==> src/rtl/piso_shift_tx_if.sv <==
// piso_shift_tx_if
//   Bundles the word-source handshake and the serial-line outputs of the
//   piso_shift_tx transmitter.
//
//   Signals:
//     load_valid  - source offers parallel_in
//     parallel_in - N-bit word to transmit
//     load_ready  - transmitter can accept a word this cycle
//     serial_out  - current bit on the serial line (MSB first)
//     frame_en    - high for every bit cycle of a word (receiver enable)
//     word_done   - one-cycle pulse after the last bit of a word
//
//   Modports:
//     master - the word source / line observer side
//     slave  - the transmitter itself
interface piso_shift_tx_if #(
  parameter int N = 4
);
  logic         load_valid;
  logic [N-1:0] parallel_in;
  logic         load_ready;
  logic         serial_out;
  logic         frame_en;
  logic         word_done;

  modport master (
    output load_valid,
    output parallel_in,
    input  load_ready,
    input  serial_out,
    input  frame_en,
    input  word_done
  );

  modport slave (
    input  load_valid,
    input  parallel_in,
    output load_ready,
    output serial_out,
    output frame_en,
    output word_done
  );
endinterface

==> src/rtl/piso_shift_tx.sv <==
// piso_shift_tx
//   Parallel-in / serial-out transmitter. It accepts an N-bit word through a
//   valid/ready handshake and shifts it out MSB first, one bit per clock.
//   frame_en frames the word for a SIPO receiver. word_done pulses in the
//   cycle where that receiver's parallel output holds the complete word.
//   A new word can be accepted on the last bit cycle of the current one, so
//   back-to-back words leave no gap on the line.
//
//   Ports:
//     clk - rising-edge clock
//     rst - asynchronous active-high reset
//     bus - piso_shift_tx_if slave modport (handshake + serial outputs)
module piso_shift_tx #(
  parameter int N = 4
) (
  input  logic             clk,
  input  logic             rst,
  piso_shift_tx_if.slave   bus
);

  localparam int CNT_W = (N > 1) ? $clog2(N) : 1;

  typedef enum logic {
    IDLE,
    SHIFT
  } state_t;

  state_t           state;
  logic [CNT_W-1:0] cnt;
  logic [N-1:0]     sreg;
  logic             last_bit;
  logic             accept;

  assign last_bit = (state == SHIFT) && (cnt == CNT_W'(N - 1));

  // Ready is decoded from the registered state. It is also gated by rst,
  // because the state already reads IDLE while reset is held, yet no word
  // may be taken until reset is released.
  assign bus.load_ready = !rst && ((state == IDLE) || last_bit);
  assign accept         = bus.load_valid && bus.load_ready;

  // Single FSM process. serial_out always mirrors the bit that sreg[N-1]
  // will hold after this edge, so the line is registered. It never takes a
  // path straight from parallel_in. Leaving SHIFT clears sreg, which holds
  // the idle line at 0.
  always_ff @(posedge clk or posedge rst) begin
    if (rst) begin
      state          <= IDLE;
      cnt            <= '0;
      sreg           <= '0;
      bus.serial_out <= 1'b0;
      bus.frame_en   <= 1'b0;
      bus.word_done  <= 1'b0;
    end else begin
      bus.word_done <= last_bit;
      case (state)
        IDLE: begin
          if (accept) begin
            state          <= SHIFT;
            sreg           <= bus.parallel_in;
            cnt            <= '0;
            bus.serial_out <= bus.parallel_in[N-1];
            bus.frame_en   <= 1'b1;
          end else begin
            bus.serial_out <= 1'b0;
            bus.frame_en   <= 1'b0;
          end
        end
        SHIFT: begin
          if (last_bit) begin
            if (accept) begin
              sreg           <= bus.parallel_in;
              cnt            <= '0;
              bus.serial_out <= bus.parallel_in[N-1];
              bus.frame_en   <= 1'b1;
            end else begin
              state          <= IDLE;
              sreg           <= '0;
              cnt            <= '0;
              bus.serial_out <= 1'b0;
              bus.frame_en   <= 1'b0;
            end
          end else begin
            sreg           <= sreg << 1;
            cnt            <= cnt + 1'b1;
            bus.serial_out <= sreg[N-2];
            bus.frame_en   <= 1'b1;
          end
        end
        default: begin
          state          <= IDLE;
          sreg           <= '0;
          cnt            <= '0;
          bus.serial_out <= 1'b0;
          bus.frame_en   <= 1'b0;
        end
      endcase
    end
  end

endmodule

==> src/flat_wrapper.sv <==
// flat-port wrapper written by rule: the top's interface ports become plain ports
module piso_shift_tx_flat 
#(
  parameter int N = 4
)
  (clk, rst, bus_load_valid, bus_parallel_in, bus_load_ready, bus_serial_out, bus_frame_en, bus_word_done);
  piso_shift_tx_if #(.N(N)) bus_i ();
  input  logic clk;
  input  logic rst;
  input wire logic [$bits(bus_i.load_valid)-1:0] bus_load_valid;
  input wire logic [$bits(bus_i.parallel_in)-1:0] bus_parallel_in;
  output wire logic [$bits(bus_i.load_ready)-1:0] bus_load_ready;
  output wire logic [$bits(bus_i.serial_out)-1:0] bus_serial_out;
  output wire logic [$bits(bus_i.frame_en)-1:0] bus_frame_en;
  output wire logic [$bits(bus_i.word_done)-1:0] bus_word_done;
  assign bus_i.load_valid = bus_load_valid;
  assign bus_i.parallel_in = bus_parallel_in;
  assign bus_load_ready = bus_i.load_ready;
  assign bus_serial_out = bus_i.serial_out;
  assign bus_frame_en = bus_i.frame_en;
  assign bus_word_done = bus_i.word_done;
  piso_shift_tx #(.N(N)) u_core (.clk(clk), .rst(rst), .bus(bus_i));
endmodule
==> config.mk <==
export PLATFORM = asap7
export DESIGN_NAME = piso_shift_tx_flat
export DESIGN_NICKNAME = d
export VERILOG_FILES = /design/src/rtl/piso_shift_tx_if.sv /design/src/rtl/piso_shift_tx.sv /design/src/flat_wrapper.sv
export SDC_FILE = /design/constraint.sdc
export NUM_CORES = 1
export LEC_CHECK = 0
export BUFFER_PORTS_ARGS = -buffer_cell BUFx2_ASAP7_75t_R
export CELL_PAD_IN_SITES_DETAIL_PLACEMENT = 0
export CELL_PAD_IN_SITES_GLOBAL_PLACEMENT = 1
export CORE_AREA = 1 1 5.1 5.3
export CORNER = TC
export DETAILED_ROUTE_END_ITERATION = 8
export DIE_AREA = 0 0 6.1 6.3
export GPL_ROUTABILITY_DRIVEN = 0
export PLACE_DENSITY_LB_ADDON = 0.1
export SYNTH_ARGS = -nofsm -noshare
export SYNTH_HDL_FRONTEND = slang
export SYNTH_SLANG_ARGS = --single-unit
==> constraint.sdc <==
# times in ps, capacitances in fF
create_clock -name clk -period 230 [get_ports clk]
set_input_delay 46 -clock clk [delete_from_list [all_inputs] [get_ports clk]]
set_output_delay 46 -clock clk [all_outputs]
set_load 5 [all_outputs]
[After elaboration in Yosys (flattened, before gate mapping)]
Index checks and enable logic that the tools add are counted.
Word-level totals
  bits in registers: 8
  input port bits: 7
  output and inout port bits: 4
  word-level logic and storage cells: 27
Operators by class
  add/subtract/negate cells: 1
  eq/ne operators: 2
  mux-type cells: 13
  reductions and logical operators: 5
  bitwise logic cells: 1
Operators with widths (number)
  two-way mux 3 bit: 3
  case mux 3 bit (2 select lines): 1
  two-way mux 1 bit: 4
  two-way mux 2 bit: 2
  case mux 1 bit (2 select lines): 2
  case mux 2 bit (2 select lines): 1
  logical AND 1 bit: 3
  adder 2 x 1 -> 2 bit (second input constant): 1
  equality test 2 bit (second input constant): 1
  inequality test 2 x 1 -> 1 bit (second input constant): 1
  logical NOT 1 bit: 1
  logical OR 1 bit: 1
  inverter 1 bit: 1

[Longest topological paths before layout]
Gate-level depths: netlist (run 1).
  word-level depth: 8
  depth in mapped cells: 3
  mapped depth without buffers: 3

[Worst setup path before layout (run 1)]
Ideal clock, no wire load.
  path kind: reg-to-output
  from: register u_core.bus.frame_en (netlist name)
  to: output bus_load_ready
  data arrival time: 161.3 ps
  slack: 22.7 ps
  data required time: 184.0 ps
  path buffers: 0
  cell stages (with the launch flop): 4
  cell sequence: DFFASRHQNx1 > INVx8 > AND2x2 > NOR2x1
RTL lines
  end: declaration: line flat_wrapper.sv:12  | output wire logic [$bits(bus_i.load_ready)-1:0] bus_load_ready;

==> qor.txt, run 1 <==
Adder-cell share of the synthesized area: 0%
Diodes inserted: 0
CORE AREA: 16.4 um2
First-pass GRT wire length: 171 um
CP Max Fanout: 2
Switching share of power: 37.3%
Main combinational cell family by area after synthesis: compound AO/OA/AOI/OAI gates
Fmax: 4.28 GHz
GRT overflow: 0
Rows: 15
Post-route minimum period: 233 ps
Pwr dens: 27,000 mW/mm2
Unique cell type count in the Yosys netlist: 17
Top-level port count: 11
Wire per inst: 1.06 um
#FFs+latches synth: 8
Sw power: 88.4 uW
Placed insts: 90
Yosys Warn Count: 1
DP Area: 8.27 um2
Tot Pwr: 237 uW
Worst Max-Slew Pin Slew: 68.9 ps
DR vias: 426
VDD IR-drop max: 4.98 mV
XOR/XNOR Fraction of Synth Area: 0%
Post-DP HPWL: 79 um
Initial Util: 37.2%
Slowest cell on crit path: DFFASRHQNx1
Crit path capture type: primary output
Final WS setup: -3.37 ps
Max_slew headroom: 78.5%
Fin Setup TNS: -3.37 ps
TritonRoute pass-1 iters: 2
Vias in the first global route: 389
Failing checks: negative setup slack
Die ar.: 38.4 um2
Worst Setup SP: u_core.bus.frame_en$_DFF_PP0_
Comb power frac: 56.9%
Final nets: 74
Detail Route Antenna Nets: 0
Post-CTS Hold Buffers: 0
Initial DRC count: 4
Sink Count: 8
CTS tree: built
Share of power burned in registers: 31.6%
Share of cells above drive strength 1: 46.2%
Drt drc: 0
Cell area after layout: 8.78 um2
Critical path class: flop to primary output
Final core occ: 53.5%
H-tree depth: 1
Area leader, netlist: DFFASRHQNx1
Top cell type's share of synthesized area: 49.8%
Final period util: 101%
FF-to-FF End: u_core.bus.serial_out$_DFF_PP0_
Worst reg2reg path depth: 4
Clk Latency, worst-skew pair: 38 ps
Hold Slack: 27.7 ps
R2R Setup Slk: 23 ps
Avg Cell Area, Syn: 0.152 um2
Max clock buf depth: 2
Final Max Tran Viols: 0
Startpoint Class: flop
Height of the die: 6.30 um
Reg2reg start: u_core.bus.frame_en$_DFF_PP0_
GRT Util Overall: 3.76%
Worst-path clk slew: 16 ps
Post-place setup slack: 27.6 ps
Total CTS buffers: 3
Critical Path End: bus_load_ready
Synth top area cells: DFFASRHQNx1, AO211x2, INVx1
Worst Clk Skew: 2.05 ps
HP Class: primary input to flop
Root buf cell: BUFx2
Crit path largest cell delay: 82 ps
Worst Path Arrival: 187 ps
Mapped Area: 6.09 um2
Pin count of the biggest net entering global routing: 9
Run status: finished with violations
Die X: 6.10 um
Cell Count, Final, Fillers Out: 95
RSZ-0062 raised after global routing: true
Compound-cell area share of the yosys netlist: 27.8%
CP Cell Sequence: INVx8, AND2x4, NOR2x1, BUFx3
Syn Inst Count: 40
Maximum capacitance violations: 0
Design internal power: 148 uW
Clk pwr share: 11.5%
Via-to-Cell Ratio: 4.48
Synthesis-to-layout area growth: 44.0%
Setup violators final: 1
Synthesized-area fraction occupied by and/or/nand/nor cells: 12.9%
Worst Path Required: 184 ps
Drt total wl: 101 um
Final hold violation count: 0
Sequential share of the synthesized area: 49.8%
LEAKAGE: 5.66 nW
PortBufs: 10
[synthesized netlist by cell type]
cell type,instances
OA21x2,2
OR2x2,1
DFFASRHQNx1,8
INVx1,9
TIEHIx1,1
OR2x6,1
AND3x1,2
NOR2x1,1
AO211x2,2
AOI211x1,1
OR3x1,1
AO21x1,3
OA211x2,3
INVx8,1
AO32x1,1
AND2x2,2
OAI21x1,1
[placed cells by master (no fill, tap or decap), drive strengths merged]
cell type / Yosys / routed
BUF: 0 / 18
INV: 10 / 10
DFFASRHQN: 8 / 8
TIEHI: 1 / 8
OA211: 3 / 3
AO21: 3 / 3
AND3: 2 / 2
AO211: 2 / 2
OA21: 2 / 2
OR2: 2 / 2
AND2: 2 / 2
AOI211: 1 / 1
OAI21: 1 / 1
NOR2: 1 / 1
AO32: 1 / 1
OR3: 1 / 1
[timing repair]
item,4_1_cts,5_1_grt
pin swaps,1,0
cloned,0,0
endpoints found under the setup margin,1,2
setup buffers,2,0
resized for setup,3,1
[cell type report]
type,instances,area (um2)
Clock buffer,3,0.219
Timing Repair Buffer,15,1.22
Tie cell,8,0.350
Fill cell,93,7.63
Multi-Input combinational cell,21,2.54
Inverter,10,0.539
Tap cell,30,0.875
Sequential cell,8,3.03
[sequential cells by signal, indices dropped and copies added, names as in the netlist]
name / cells
u_core.bus.frame_en: 1
u_core.bus.serial_out: 1
u_core.bus.word_done: 1
u_core.cnt: 2
u_core.sreg: 3
[cells by family after synthesis]
group	count (synthesis)
buffers and inverters	10
and+or+nand+nor	8
AOI/OAI and AO/OA	13
DFF	8
other	1
[power groups by stage]
stage,sequential [mW],clock (mW),combinational [mW]
2_1_floorplan,0.0827,0,0.0844
3_3_place_gp,0.0756,0,0.121
3_5_place_dp,0.0759,0,0.121
4_1_cts,0.0749,0.0277,0.134
5_1_grt,0.0756,0.0290,0.141
6_report,0.0748,0.0271,0.135
[worst min-delay path by stage]
stage                       startpoint                               to  slack (ps)  depth (start not counted)
floorplan                          rst    u_core.bus.frame_en$_DFF_PP0_          42                          1
global placement    bus_parallel_in[3]  u_core.bus.serial_out$_DFF_PP0_          70                          2
detailed placement  bus_parallel_in[3]  u_core.bus.serial_out$_DFF_PP0_          70                          2
CTS                 bus_parallel_in[3]  u_core.bus.serial_out$_DFF_PP0_          27                          2
global route        bus_parallel_in[3]  u_core.bus.serial_out$_DFF_PP0_          26                          2
finish              bus_parallel_in[3]  u_core.bus.serial_out$_DFF_PP0_          28                          2
[layer usage]
layer | up-vias | global-route usage, % | routed length [um] | part of all wire [%]
M1 | 175 | - | - | -
M2 | 226 | 8.09 | 43 | 43
M3 | 16 | 5.86 | 43 | 43
M4 | 9 | 2.06 | 8 | 7.9
M5 | 0 | 2.94 | 5 | 5.0
M6 | 0 | 0 | 0 | 0
M7 | - | 0 | 0 | 0
[critical path, delay by kind of cell, from the launching register on]
family | cells | cell delay [ps]
AND/OR/NAND/NOR | 2 | 29
buffers and inverters | 2 | 38
flip-flops | 1 | 82
No activity file was read; power rests on OpenSTA's default activity.
==> run 2, diff against run 1 <==
- CELL_PAD_IN_SITES_DETAIL_PLACEMENT: 0 -> default
- CELL_PAD_IN_SITES_GLOBAL_PLACEMENT: 1 -> default
- PLACE_DENSITY_LB_ADDON: 0.1 -> default
==> run 2 against run 1 <==
The run still ends with negative setup slack unresolved. Combinational power about the same. Non-clock buffer count unchanged. Global-route usage up 0.46 points. Utilization unchanged. Sequential share of layout area unchanged. Critical path type unchanged. Via count up 7.7%. Die area unchanged.
==> qor.txt, run 2 (synthesis gave the netlist of run 1 again) <==
Initial DRC count: 7 (was 4)
Max clock buf depth: 2 (unchanged)
Placed insts: 90 (unchanged)
Worst Path Arrival: 189 ps (was 187 ps)
TritonRoute pass-1 iters: 2 (unchanged)
Wire per inst: 1.17 um (was 1.06 um)
Pin count of the biggest net entering global routing: 9 (unchanged)
Worst-path clk slew: 16 ps (about the same)
GRT overflow: 0 (unchanged)
First-pass GRT wire length: 188 um (was 171 um)
Tot Pwr: 239 uW (was 237 uW)
Share of cells above drive strength 1: 46.2% (unchanged)
Rows: 15 (unchanged)
Worst Clk Skew: 2.29 ps (was 2.05 ps)
LEAKAGE: 5.66 nW (unchanged)
Die X: 6.10 um (unchanged)
DR vias: 459 (was 426)
Final core occ: 53.5% (unchanged)
Run status: finished with violations (unchanged)
CTS tree: built (unchanged)
Maximum capacitance violations: 0 (unchanged)
Most frequent cells in the layout: BUFx2, INVx1, DFFASRHQNx1, TIEHIx1, BUFx3 (unchanged)
Failing checks: negative setup slack (unchanged)
Worst Path Required: 184 ps (about the same)
H-tree depth: 1 (unchanged)
Post-route minimum period: 235 ps (was 233 ps)
Drt total wl: 111 um (was 101 um)
CP Max Fanout: 2 (unchanged)
Via-to-Cell Ratio: 4.83 (was 4.48)
HP Class: primary input to flop (unchanged)
Final nets: 74 (unchanged)
Final Max Tran Viols: 0 (unchanged)
Final hold violation count: 0 (unchanged)
Crit path capture type: primary output (unchanged)
Total CTS buffers: 3 (unchanged)
Largest regs: u_core.sreg x3, u_core.cnt x2 (unchanged)
GRT Util Overall: 4.22% (was 3.76%)
DP Area: 8.27 um2 (unchanged)
Top-level port count: 11 (unchanged)
Clk Latency, worst-skew pair: 38 ps (about the same)
Max_slew headroom: 78.1% (was 78.5%)
Die ar.: 38.4 um2 (unchanged)
PortBufs: 10 (unchanged)
R2R Setup Slk: 18 ps (was 23 ps)
FILL cells: 102 (was 93)
Vias in the first global route: 447 (was 389)
Detail Route Antenna Nets: 0 (unchanged)
Drt drc: 0 (unchanged)
Root buf cell: BUFx2 (unchanged)
Commonest non-fill, non-tap cell in the layout: BUFx2 (unchanged)
Fmax: 4.26 GHz (was 4.28 GHz)
Pwr dens: 27,200 mW/mm2 (was 27,000 mW/mm2)
Height of the die: 6.30 um (unchanged)
Startpoint Class: flop (unchanged)
VDD IR-drop max: 4.40 mV (was 4.98 mV)
Cell Count, Final, Fillers Out: 95 (unchanged)
Sink Count: 8 (unchanged)
Post-DP HPWL: 83.5 um (was 79 um)
Hold Slack: 27.7 ps (about the same)
Worst Max-Slew Pin Slew: 70.1 ps (was 68.9 ps)
Cell area after layout: 8.78 um2 (unchanged)
Setup violators final: 1 (unchanged)
Diodes inserted: 0 (unchanged)
Final WS setup: -4.55 ps (was -3.37 ps)
Final period util: 102% (was 101%)
Critical path class: flop to primary output (unchanged)
Synthesis-to-layout area growth: 44.0% (unchanged)
Largest reg by FF count: u_core.sreg (unchanged)
CORE AREA: 16.4 um2 (unchanged)
Largest register FFs: 3 (unchanged)
RSZ-0062 raised after global routing: true (unchanged)
Initial Util: 37.2% (unchanged)
## run 2: cell counts in the layout (fill, tap and decap cells not counted)
Identical to the previous run, type by type.
## run 2: worst max-delay path, cell delays in order (launching register included)
cell and delay (ps):
DFFASRHQNx1 82, INVx8 13, AND2x4 20, NOR2x1 9, BUFx3 25
## run 2: area by class of cell
cell class	count	area, um2	area share [%]
Tap cell	30	0.875	9.97
Sequential cell	8	3.03	34.6
Clock buffer	3	0.219	2.49
Timing Repair Buffer	15	1.22	14.0
Inverter	10	0.539	6.15
Multi-Input combinational cell	21	2.54	28.9
Tie cell	8	0.350	3.99
## run 2: per-layer routing
metal,up-vias,global-route usage [%],wire (um)
M2,257,7.99,44
M7,-,0,0
M4,8,2.98,11
M1,175,-,-
M5,0,3.16,5
M6,0,0,0
M3,19,7.08,49
## run 2: per-stage QoR
stage | setup TNS (ps) | setup WS, ps
global placement | 0 | 29.1
floorplan | 0 | 22.7
global route | -15.0 | -11.0
detailed placement | 0 | 28.3
finish | -4.55 | -4.55
CTS | -5.00 | -5.00
## run 2: power breakdown
| group | switching, mW | total [mW] | internal, mW |
|---|---|---|---|
| Combinational | 0.0637 | 0.136 | 0.0720 |
| Sequential | 0.0126 | 0.0754 | 0.0628 |
| Clock | 0.0143 | 0.0276 | 0.0134 |
| Total | 0.0906 | 0.239 | 0.148 |
## run 2: repair_timing
item,in CTS,in global routing
endpoints found under the setup margin,1,2
gates resized for setup,4,0
hold buffers,0,0
setup buffers,2,0
pin swaps,1,0
## run 2: final timing paths
| kind | start | to | cells after the start |
|---|---|---|---|
| hold / removal | bus_parallel_in[0] | u_core.sreg[0]$_DFFE_PP0P_ | 2 |
| hold reg to reg | u_core.sreg[2]$_DFFE_PP0P_ | u_core.bus.serial_out$_DFF_PP0_ | 2 |
| max in group asynchronous | rst | u_core.cnt[1]$_DFFE_PP0P_ | 2 |
| setup reg to reg | u_core.bus.frame_en$_DFF_PP0_ | u_core.bus.serial_out$_DFF_PP0_ | 4 |
| min in group asynchronous | rst | u_core.bus.frame_en$_DFF_PP0_ | 2 |
| setup / recovery | u_core.bus.frame_en$_DFF_PP0_ | bus_load_ready | 4 |
